===== src/rtl/noc_endpoint.sv =====
// rtl/noc_endpoint.sv - NoC endpoint with credit-based flit transmit and a circular receive FIFO
module noc_endpoint #(
  parameter int XCOORD   = 0,
  parameter int YCOORD   = 0,
  parameter int CREDITS  = 4,
  parameter int RX_DEPTH = 4
) (
  input  logic        clk,
  input  logic        rst,
  input  logic        tx_valid_i,
  input  logic [7:0]  tx_dest_i,
  input  logic [7:0]  tx_payload_i,
  output logic        tx_ready_o,
  output logic [15:0] net_data_o,
  output logic        net_enable_o,
  input  logic        net_credit_i,
  input  logic [15:0] net_data_i,
  input  logic        net_enable_i,
  output logic        net_credit_o,
  output logic [15:0] rx_data_o,
  output logic        rx_valid_o,
  input  logic        rx_ready_i,
  output logic [2:0]  err_o
);

  localparam int              AW         = (RX_DEPTH > 1) ? $clog2(RX_DEPTH) : 1;
  localparam int              CW         = $clog2(RX_DEPTH + 1);
  localparam logic [3:0]      CRED_MAX   = 4'(CREDITS);
  localparam logic [7:0]      HERE       = {4'(XCOORD), 4'(YCOORD)};
  localparam logic [CW-1:0]   FULL_COUNT = CW'(RX_DEPTH);
  localparam logic [AW-1:0]   LAST_PTR   = AW'(RX_DEPTH - 1);

  logic [3:0]    credit_cnt;
  logic [15:0]   fifo_mem [RX_DEPTH];
  logic [AW-1:0] wr_ptr;
  logic [AW-1:0] rd_ptr;
  logic [CW-1:0] count;
  logic [2:0]    err_q;
  logic          accept;
  logic          pop;
  logic          fifo_full;
  logic          wr_en;
  logic          credit_excess;

  // tx_ready depends only on the registered credit count, never on inputs
  assign tx_ready_o    = (credit_cnt != 4'd0);
  assign accept        = tx_valid_i & tx_ready_o;
  assign credit_excess = net_credit_i & ~accept & (credit_cnt == CRED_MAX);

  assign rx_valid_o = (count != '0);
  assign rx_data_o  = fifo_mem[rd_ptr];
  assign pop        = rx_valid_o & rx_ready_i;
  assign fifo_full  = (count == FULL_COUNT);
  // A same-cycle pop frees the slot, so a full FIFO still takes the write
  assign wr_en      = net_enable_i & (~fifo_full | pop);
  assign err_o      = err_q;

  // Register the accepted flit toward the router; data holds between sends
  always_ff @(posedge clk or posedge rst) begin
    if (rst) begin
      net_enable_o <= 1'b0;
      net_data_o   <= 16'h0000;
    end else begin
      net_enable_o <= accept;
      if (accept) net_data_o <= {tx_payload_i, tx_dest_i};
    end
  end

  // Credit counter: send consumes, router credit restores, both cancel out
  always_ff @(posedge clk or posedge rst) begin
    if (rst) begin
      credit_cnt <= CRED_MAX;
    end else if (accept && !net_credit_i) begin
      credit_cnt <= credit_cnt - 4'd1;
    end else if (net_credit_i && !accept && credit_cnt != CRED_MAX) begin
      credit_cnt <= credit_cnt + 4'd1;
    end
  end

  // RX FIFO pointers and occupancy
  always_ff @(posedge clk or posedge rst) begin
    if (rst) begin
      wr_ptr <= '0;
      rd_ptr <= '0;
      count  <= '0;
    end else begin
      if (wr_en) wr_ptr <= (wr_ptr == LAST_PTR) ? '0 : wr_ptr + AW'(1);
      if (pop)   rd_ptr <= (rd_ptr == LAST_PTR) ? '0 : rd_ptr + AW'(1);
      case ({wr_en, pop})
        2'b10:   count <= count + CW'(1);
        2'b01:   count <= count - CW'(1);
        default: count <= count;
      endcase
    end
  end

  // RX storage; contents are invalidated by the pointers, so no reset needed
  always_ff @(posedge clk) begin
    if (wr_en) fifo_mem[wr_ptr] <= net_data_i;
  end

  // Credit return pulse one cycle after each pop, plus sticky error flags
  always_ff @(posedge clk or posedge rst) begin
    if (rst) begin
      net_credit_o <= 1'b0;
      err_q        <= 3'b000;
    end else begin
      net_credit_o <= pop;
      if (net_enable_i && fifo_full && !pop)  err_q[0] <= 1'b1;
      if (net_enable_i && net_data_i[7:0] != HERE) err_q[1] <= 1'b1;
      if (credit_excess)                      err_q[2] <= 1'b1;
    end
  end

endmodule


===== config.mk =====
export PLATFORM = ihp-sg13g2
export DESIGN_NAME = noc_endpoint
export DESIGN_NICKNAME = d
export VERILOG_FILES = /design/src/rtl/noc_endpoint.sv
export SDC_FILE = /design/constraint.sdc
export NUM_CORES = 1
export LEC_CHECK = 0
export BUFFER_PORTS_ARGS = -buffer_cell sg13g2_buf_2
export CAP_MARGIN = 20
export CORE_MARGIN = 24
export CORE_UTILIZATION = 51
export DETAILED_ROUTE_END_ITERATION = 8
export PLACE_DENSITY = 0.83
export SLEW_MARGIN = 20
export SYNTH_ARGS = -nofsm -noshare
export SYNTH_HDL_FRONTEND = slang
export SYNTH_SLANG_ARGS = --single-unit

===== constraint.sdc =====
create_clock -name clk -period 1.1 [get_ports clk]
set_clock_uncertainty 0.15 [all_clocks]
set_input_delay 0.22 -clock clk [delete_from_list [all_inputs] [get_ports clk]]
set_output_delay 0.22 -clock clk [all_outputs]
set_load 0.02 [all_outputs]

==> results of run 1 <==
==> what timing repair did <==
| item | in CTS | in global routing |
|---|---|---|
| gates resized for setup | 21 | 18 |
| setup endpoints to repair | 32 | 96 |
| pin swaps | 6 | 5 |
| endpoints found under the hold margin | 83 | 0 |
| hold buffers | 34 | 0 |
| setup buffers | 7 | 11 |
==> path summary, 6_finish.rpt <==
check / from / endpoint / slack (ps) / cells after the start
worst max-delay path: rd_ptr[0]$_DFFE_PP0P_ / rx_data_o[4] / -300 / 3
worst min-delay path: tx_valid_i / credit_cnt[0]$_DFFE_PP0P_ / 30 / 4
worst max register to register: count[1]$_DFFE_PP0P_ / fifo_mem[0][0]$_DFFE_PP_ / -40 / 7
worst min register to register: err_o[0]$_DFFE_PP0P_ / err_o[0]$_DFFE_PP0P_ / 130 / 1
max in group asynchronous: rst / net_data_o[10]$_DFFE_PP0P_ / 130 / 4
min in group asynchronous: rst / net_data_o[9]$_DFFE_PP0P_ / 380 / 3
==> report_power, final <==
part           internal (uW)  switching, uW  total, uW
Sequential              6830            578       7410
Clock                   1240            858       2100
Combinational           3140           1980       5120
==> flip-flops by register name, indices dropped and copies added (netlist names), 2 cells and up <==
| name | count |
|---|---|
| rd_ptr | 2 |
| credit_cnt | 4 |
| err_o | 3 |
| wr_ptr | 2 |
| fifo_mem | 64 |
| net_data_o | 16 |
| count | 3 |
==> worst max-delay path, cell delays in order (launching register included) <==
cell	delay, ps
dfrbpq_2	240
buf_16	110
mux4_1	230
buf_2	110
==> metal layers <==
layer	wire, um	part of all wire, %
Metal2	8600	57
Metal3	6240	41
Metal4	250	1.7
Metal5	0	0
==> synth_stat cells, drive strengths merged <==
master | count | area [um2]
xnor2 | 3 | 43.5
a21oi | 7 | 68.9
mux4 | 16 | 610
nand3 | 3 | 27.2
mux2 | 81 | 1490
xor2 | 2 | 29.0
inv | 5 | 27.2
o21ai | 6 | 54.4
dfrbpq | 96 | 4700
a21o | 2 | 25.4
nand4 | 1 | 10.9
and4 | 3 | 45.4
nor3 | 6 | 54.4
tiehi | 1 | 7.26
buf | 19 | 446
nand2 | 8 | 68.9
nand2b | 8 | 72.6
nand3b | 5 | 63.5
and2 | 3 | 27.2
nor4 | 2 | 21.8
nor2b | 8 | 76.2
a22oi | 2 | 21.7
nor2 | 8 | 61.7
==> cells by family after synthesis <==
group | Yosys count | synth area share, %
buf+inv | 24 | 5.88
xor+xnor | 5 | 0.901
other cells | 1 | 0.0901
mux | 97 | 26.1
flops | 96 | 58.4
compound gates | 17 | 2.12
simple gates | 55 | 6.58
==> area by class of cell <==
class,count,area (um2)
Multi-Input combinational cell,174,2900
Timing Repair Buffer,169,2150
Fill cell,614,4400
Tie cell,64,464
Clock buffer,31,494
Sequential cell,96,4710
Inverter,5,30.8
==> per-stage QoR <==
| stage | TNS, ps | cells | hold WS, ps |
|---|---|---|---|
| 4_1_cts | -5330 | 528 | 20.7 |
| 3_3_place_gp | -1950 | 456 | 125 |
| 5_1_grt | -9420 | 539 | 17.1 |
| 2_1_floorplan | 0 | 358 | 120 |
| 6_report | -5270 | 539 | 29.5 |
| 3_5_place_dp | -3400 | 456 | 127 |
==> flow_summary.yaml, run 1 <==
placement:
  place.gp.congestion: 0.567
  place_ws_ps: -72.8
  port_buffers: 76
  place_hpwl_mm: 11.0
  dpl-instance-area_mm2: 0.00927
global_routing:
  grt_usage_pct: 6.83
  antenna_found_initial: 0
  grt_pass1_wl_mm: 23.3
  grt_overflow: 0
  grt_use_metal3_pct: 10.2
  metal4_usage_pct: 0.0583
  grt_pass1_vias: 3241
  grt_max_degree: 17
  grtUsagemetal2_pct: 17.9
  busiest_layer: "Metal2"
floorplan:
  initial_core_util_pct: 53.2
  taps: 0
  die_x_um: 174
  rows: 32
  die_area_mm2: 0.0302
  fp.dieH_um: 174
  design.core.area_mm2: 0.0152
  io_pins: 77
timing:
  setup_ws_ps: -297
  setup_viol: 55
  drv_fanout: 1
  hold_viol: 0
  slew_headroom_pct: 90.9
  period_needed_ps: 1400
  min_period_over_period_pct: 127
  final-max-slew-violation-count: 0
  tightest_slew_ps: 229
  rsz0062_at_grt: "yes"
  clock.fmax_mhz: 716
detailed_routing:
  drt_wl_total_mm: 15.1
  wl_per_cell_um: 28.0
  first_iter_violations: 170
  drcViolationCount: 0
  ant_nets: 0
  viasPerCell: 5.45
  vias: 2938
  first_pass_iters: 4
logic_synthesis:
  yosys_warnings: 1
  ys_seq_area_share_pct: 58.4
  synth-seq-cells: 96
  synth_cells: 295
  syn-cell-area_mm2: 0.00806
  synth_cell_type_count: 33
  syn_area_per_cell_um2: 27.3
flow_run:
  max_cap_violations: 0
cells_and_area:
  syn2layout_area_growth_pct: 33.4
  layout_commonest_cell: "dfrbpq_1"
  drive_above_1_share_pct: 28.4
  final_core_util_pct: 71.0
  layout.cells.most_common_list: "dfrbpq_1 (90), buf_2 (75), mux2_1 (69), tiehi (64), buf_1 (47)"
  finalNetCount: 565
  stdcell_area_mm2: 0.0108
  antennaDiodeCount: 0
worst_setup_path:
  worst_setup_path_start_kind: "register"
  arrival_ps: 1030
  required_ps: 730
  path_class: "reg -> out"
  worstPathMaxFanout: 8
  crit_path_end_kind: "output pin"
pwr:
  p_leak_uw: 0.377
  power_uw: 14600
  ir_drop_uv: 51500
  p_per_area_mw_per_mm2: 1360
outcome:
  outcome: "finished, violations left"
  violations: "fanout limit, setup timing"
clock_tree:
  clockRootBuffer: "buf_4"
  clk_latency_ps: 340
  path_clk_slew_ps: 40
  htreeDepth: 4
  cts_tree: "done"
  numCtsBuffers: 17
  cts_buffer_depth: 2
  cts_sinks: 96
min_path:
  worst_hold_path_type: "in -> reg"
Power figures use the tool's default switching activity.
==> run 2, diff against run 1 <==
Settings changed: CELL_PAD_IN_SITES_DETAIL_PLACEMENT set to 1, CELL_PAD_IN_SITES_GLOBAL_PLACEMENT set to 1, CORE_UTILIZATION 51 to 43, PLACE_DENSITY 0.83 to 0.82.
==> run 2 against run 1 <==
Net effect: the run still ends with fanout limit, setup timing unresolved; register-to-register slack hardly changed; wire length is 9.5% higher; worst hold slack better by 77 ps; via count is 2.6% higher; global-route usage is 0.19 points lower; die area is 13% higher; maximum frequency is 0.93% lower; flip-flop and latch count stayed put.
==> flow_summary.yaml, run 2 (synthesis results as in run 1) <==
min_path:
  worst_hold_path_type: "in -> reg"
cells_and_area:
  seq_area_mm2: 0.00471
  largest-register: "fifo_mem"
  layout.cells.most_common_list: "dfrbpq_1 (91), buf_2 (78), mux2_1 (69), tiehi (64), buf_1 (46)"
  finalNetCount: 566
  drive_above_1_share_pct: 28.9
  final_core_util_pct: 59.4
  largest_reg_flops: 64
  syn2layout_area_growth_pct: 33.4
  multiInputGateArea_mm2: 0.00292
  layout_commonest_cell: "dfrbpq_1"
  final_cells: 540
  stdcell_area_mm2: 0.0107
  reg.largest.list: "fifo_mem: 64 flops, net_data_o: 16 flops, credit_cnt: 4 flops"
  fillerInstances: 1036
  antennaDiodeCount: 0
timing:
  period_needed_ps: 1410
  drv_fanout: 1
  tightest_slew_ps: 228
  slew_headroom_pct: 90.9
  final-max-slew-violation-count: 0
  fin_setup_tns_ps: -6230
  clock.fmax_mhz: 709
  whs_ps: 107
  setup_ws_ps: -310
  setup_viol: 82
  min_period_over_period_pct: 128
  rsz0062_at_grt: "yes"
  hold_viol: 0
floorplan:
  io_pins: 77
  die_area_mm2: 0.0342
  fp.dieH_um: 185
  rows: 35
  taps: 0
  die_x_um: 185
  initial_core_util_pct: 44.5
  design.core.area_mm2: 0.0181
worst_setup_path:
  arrival_ps: 1040
  worst_setup_path_start_kind: "register"
  path_class: "reg -> out"
  worstPathMaxFanout: 8
  crit_path_end_kind: "output pin"
  required_ps: 730
clock_tree:
  numCtsBuffers: 17
  htreeDepth: 4
  cts_buffer_depth: 2
  clockRootBuffer: "buf_4"
  path_clk_slew_ps: 40
  clk_latency_ps: 340
  cts_sinks: 96
  cts_tree: "done"
pwr:
  p_leak_uw: 0.503
  p_int_uw: 11200
  switchingPower_uw: 3510
  swShare_pct: 23.9
  p_per_area_mw_per_mm2: 1370
  clkPwrFrac_pct: 14.6
  comb_power_share_pct: 35.1
  ir_drop_uv: 22100
  seq_power_share_pct: 50.3
flow_run:
  max_cap_violations: 0
outcome:
  violations: "fanout limit, setup timing"
  outcome: "finished, violations left"
detailed_routing:
  ant_nets: 0
  first_iter_violations: 113
  drt_wl_total_mm: 16.5
  drcViolationCount: 0
  viasPerCell: 5.58
  first_pass_iters: 4
  wl_per_cell_um: 30.6
  vias: 3014
placement:
  port_buffers: 76
  dpl-instance-area_mm2: 0.00926
  place_hpwl_mm: 11.4
  placedCellCount: 456
  place.gp.congestion: 0.561
global_routing:
  grt_overflow: 0
  grt_pass1_wl_mm: 24.9
  grt_max_degree: 17
  grt_usage_pct: 6.64
  antenna_found_initial: 0
  grt_pass1_vias: 3334
run 2: layer usage:
metal	track usage, %	vias to the layer above	wire (um)
Metal2	17.6	1413	9580
Metal3	9.82	23	6850
Metal1	-	1578	-
Metal5	0	-	0
Metal4	0	0	97
run 2: through the flow:
stage | setup slack [ps] | total power, uW
finish | -310 | 14700
detailed placement | -136 | 12000
global route | -391 | 15400
global placement | -106 | 11800
CTS | -337 | 14500
floorplan | 5.34 | 10700
run 2: area by class of cell:
cell class	instances	share of cell area, %
inverters	5	0.287
repair buffers	170	19.8
flip-flops and latches	96	43.8
tie cells	64	4.32
multi-input cells	174	27.2
clock buffers	31	4.59
run 2: power groups by stage:
stage,clock network [uW],registers [uW],logic (uW)
2_1_floorplan,0,7330,3340
3_3_place_gp,0,7380,4410
3_5_place_dp,0,7430,4530
4_1_cts,2180,7390,4910
5_1_grt,2320,7520,5520
6_report,2140,7390,5150
run 2: worst paths after layout:
check	startpoint	end	cells past startpoint	slack [ps]
min	rx_ready_i	net_credit_o$_DFF_PP0_	3	110
min reg2reg	err_o[0]$_DFFE_PP0P_	err_o[0]$_DFFE_PP0P_	1	140
max reg2reg	count[1]$_DFFE_PP0P_	fifo_mem[0][4]$_DFFE_PP_	7	-50
max in group asynchronous	rst	net_enable_o$_DFF_PP0_	4	170
min in group asynchronous	rst	count[2]$_DFFE_PP0P_	3	350
max	rd_ptr[0]$_DFFE_PP0P_	rx_data_o[6]	3	-310
run 2: timing repair:
action                                  4_1_cts  5_1_grt
endpoints found under the setup margin       77       98
pin swaps                                     7        2
setup buffers                                11        7
hold buffers                                 35        0
hold endpoints to repair                     84        0
gates resized for setup                      25       16
run 2: critical path, stage by stage, from the launching register on:
cell and delay (ps):
dfrbpq_2 230, buf_8 120, mux4_1 240, buf_2 110
==> run 3, diff against run 2 <==
Settings changed: ABC_AREA set to 1, BUFFER_PORTS_ARGS -buffer_cell sg13g2_buf_2 to -buffer_cell sg13g2_buf_4, CELL_PAD_IN_SITES_GLOBAL_PLACEMENT 1 to 2, CORE_UTILIZATION 43 to 34, PLACE_DENSITY 0.82 to 0.83.
==> run 3 against run 2 <==
Net effect: worst hold slack got worse by 89 ps; via count increased by 30%; highest routed layer unchanged; clock power increased by 63%; wire length increased by 26%; synthesized cell count increased by 51%; the run still ends with fanout limit, setup timing unresolved; final area increased by 17%; core utilization decreased by 3.0 points; combinational power increased by 21%; critical endpoint is now rx_data_o[15]; sequential share of layout area decreased by 6.3 points; maximum frequency decreased by 1.3%.
==> flow_summary.yaml, run 3 <==
outcome:
  outcome: "finished, violations left"
  violations: "fanout limit, setup timing"
timing:
  setup_ws_ps: -329
  tightest_slew_ps: 256
  drv_fanout: 1
  hold_viol: 0
  clock.fmax_mhz: 700
  whs_ps: 17.6
  min_period_over_period_pct: 130
  final-max-slew-violation-count: 0
  fin_setup_tns_ps: -17140
  rsz0062_at_grt: "yes"
  period_needed_ps: 1430
  setup_viol: 109
  slew_headroom_pct: 89.8
pwr:
  p_leak_uw: 0.660
  ir_drop_uv: 18400
  p_per_area_mw_per_mm2: 1360
cells_and_area:
  reg.largest.list: "fifo_mem: 64 flops, net_data_o: 16 flops, credit_cnt: 4 flops"
  finalNetCount: 735
  largest_reg_flops: 64
  layout_commonest_cell: "dfrbpq_1"
  stdcell_area_mm2: 0.0126
  drive_above_1_share_pct: 37.2
  layout.cells.most_common_list: "dfrbpq_1 (90), buf_4 (78), nand2_2 (75), o21ai_1 (70), tiehi (64)"
  final_cells: 710
  syn2layout_area_growth_pct: 60.6
  largest-register: "fifo_mem"
  final_core_util_pct: 56.3
  antennaDiodeCount: 0
detailed_routing:
  vias: 3917
  highest_layer: "Metal4"
  wl_metal2_mm: 12.4
  wl_metal3_mm: 8.01
  wl_per_cell_um: 29.4
  drt_wl_total_mm: 20.9
  metal4WireLength_um: 434
  ant_nets: 0
  first_pass_iters: 4
  viasPerCell: 5.52
  drcViolationCount: 0
  first_iter_violations: 223
floorplan:
  initial_core_util_pct: 35.1
  design.core.area_mm2: 0.0223
  fp.dieH_um: 200
  die_x_um: 200
  rows: 39
  taps: 0
  die_area_mm2: 0.0399
  io_pins: 77
worst_setup_path:
  crit_path_start: "rd_ptr[0]$_DFFE_PP0P_"
  r2r_start: "count[0]$_DFFE_PP0P_"
  worst_setup_path_start_kind: "register"
  arrival_ps: 1060
  worstPathMaxFanout: 6
  crit_path_end_kind: "output pin"
  path_class: "reg -> out"
  required_ps: 730
logic_synthesis:
  yosys_warnings: 1
  syn-cell-area_mm2: 0.00782
  yosysTopAreaCellShare_pct: 60.2
  synthTopCellsByArea: "dfrbpq_1 (60%), nand2_1 (10%), o21ai_1 (8.1%), a21oi_1 (4.2%), mux2_1 (3.7%)"
  synth.top_cells.by_count: "nand2_1 (109), dfrbpq_1 (96), o21ai_1 (70), a21oi_1 (36), inv_1 (35)"
  synth_cells: 446
  synth_cell_type_count: 25
  yosys.area.top_type: "dfrbpq_1"
  syn_area_per_cell_um2: 17.5
  synth_most_common_cell: "nand2_1"
  ys_seq_area_share_pct: 60.2
  synth-seq-cells: 96
  ys.flop_type: "dfrbpq_1"
clock_tree:
  cts_tree: "done"
  cts_sinks: 96
  clk_latency_ps: 300
  cts_buffer_depth: 2
  numCtsBuffers: 17
  path_clk_slew_ps: 30
  clockRootBuffer: "buf_8"
  htreeDepth: 4
flow_run:
  max_cap_violations: 0
min_path:
  min_from: "net_data_i[14]"
  worst_hold_path_type: "in -> reg"
placement:
  place_hpwl_mm: 13.2
  placedCellCount: 636
  dpl-instance-area_mm2: 0.0100
  place.gp.congestion: 0.534
  port_buffers: 76
global_routing:
  grt_max_degree: 17
  grt_usage_pct: 6.75
  grt_overflow: 0
  grt_pass1_vias: 4311
  antenna_found_initial: 0
  grt_pass1_wl_mm: 30.2
==> run 3: changes by cell type after synthesis, sizes merged, moves of 16 or more <==
cell,previous run,this run
mux4,16,0
nand2,8,111
inv,5,36
a21oi,7,36
o21ai,6,70
mux2,81,16
==> run 3: routing by layer <==
metal / GRT usage [%] / vias up
Metal1: - / 2009
Metal2: 17.9 / 1844
Metal3: 9.79 / 64
Metal4: 0.236 / 0
Metal5: 0 / -
==> run 3: timing repair <==
item                                    CTS  global route
setup buffers                            13            19
gates resized for setup                 119            57
pin swaps                                17            22
endpoints found under the hold margin    17             0
hold buffers                             17             0
endpoints found under the setup margin  105           109
==> run 3: cell families after synthesis <==
family	share of synthesized area, %
buffers and inverters	6.45
other	0.0928
flip-flops	60.2
AND/OR/NAND/NOR	13.3
XOR/XNOR	1.67
AO/OA/AOI/OAI	14.7
multiplexers	3.71
==> run 3: final cells by class <==
class,instances,area [um2]
tie,64,464
fill,1394,9730
sequential,96,4710
clock buffer,32,858
timing repair buffer,198,3300
multi-input combinational,284,2970
inverter,36,243
==> run 3: final timing paths <==
check | to | slack (ps) | depth (start not counted)
min | fifo_mem[1][14]$_DFFE_PP_ | 20 | 3
min reg2reg | fifo_mem[0][11]$_DFFE_PP_ | 140 | 2
max reg2reg | fifo_mem[2][7]$_DFFE_PP_ | -310 | 8
max in group asynchronous | net_enable_o$_DFF_PP0_ | 480 | 3
max | rx_data_o[15] | -330 | 5
min in group asynchronous | net_data_o[1]$_DFFE_PP0P_ | 40 | 2
==> run 3: stage by stage <==
step	total power (uW)	setup WS [ps]
2_1_floorplan	9630	-179
3_3_place_gp	11500	-109
3_5_place_dp	11700	-232
4_1_cts	16400	-342
5_1_grt	17900	-423
6_report	17100	-329
==> run 3: where the power goes <==
| part | total [uW] | internal [uW] | switching, uW |
|---|---|---|---|
| registers | 7360 | 6670 | 692 |
| logic | 6250 | 3260 | 2990 |
| clock network | 3480 | 2330 | 1140 |
| total | 17100 | 12300 | 4830 |
==> run 3: worst max-delay path, stage by stage, from the launching register on <==
cell	delay (ps)
dfrbpq_2	200
buf_8	100
buf_16	80
a21oi_1	70
a22oi_1	150
buf_4	160
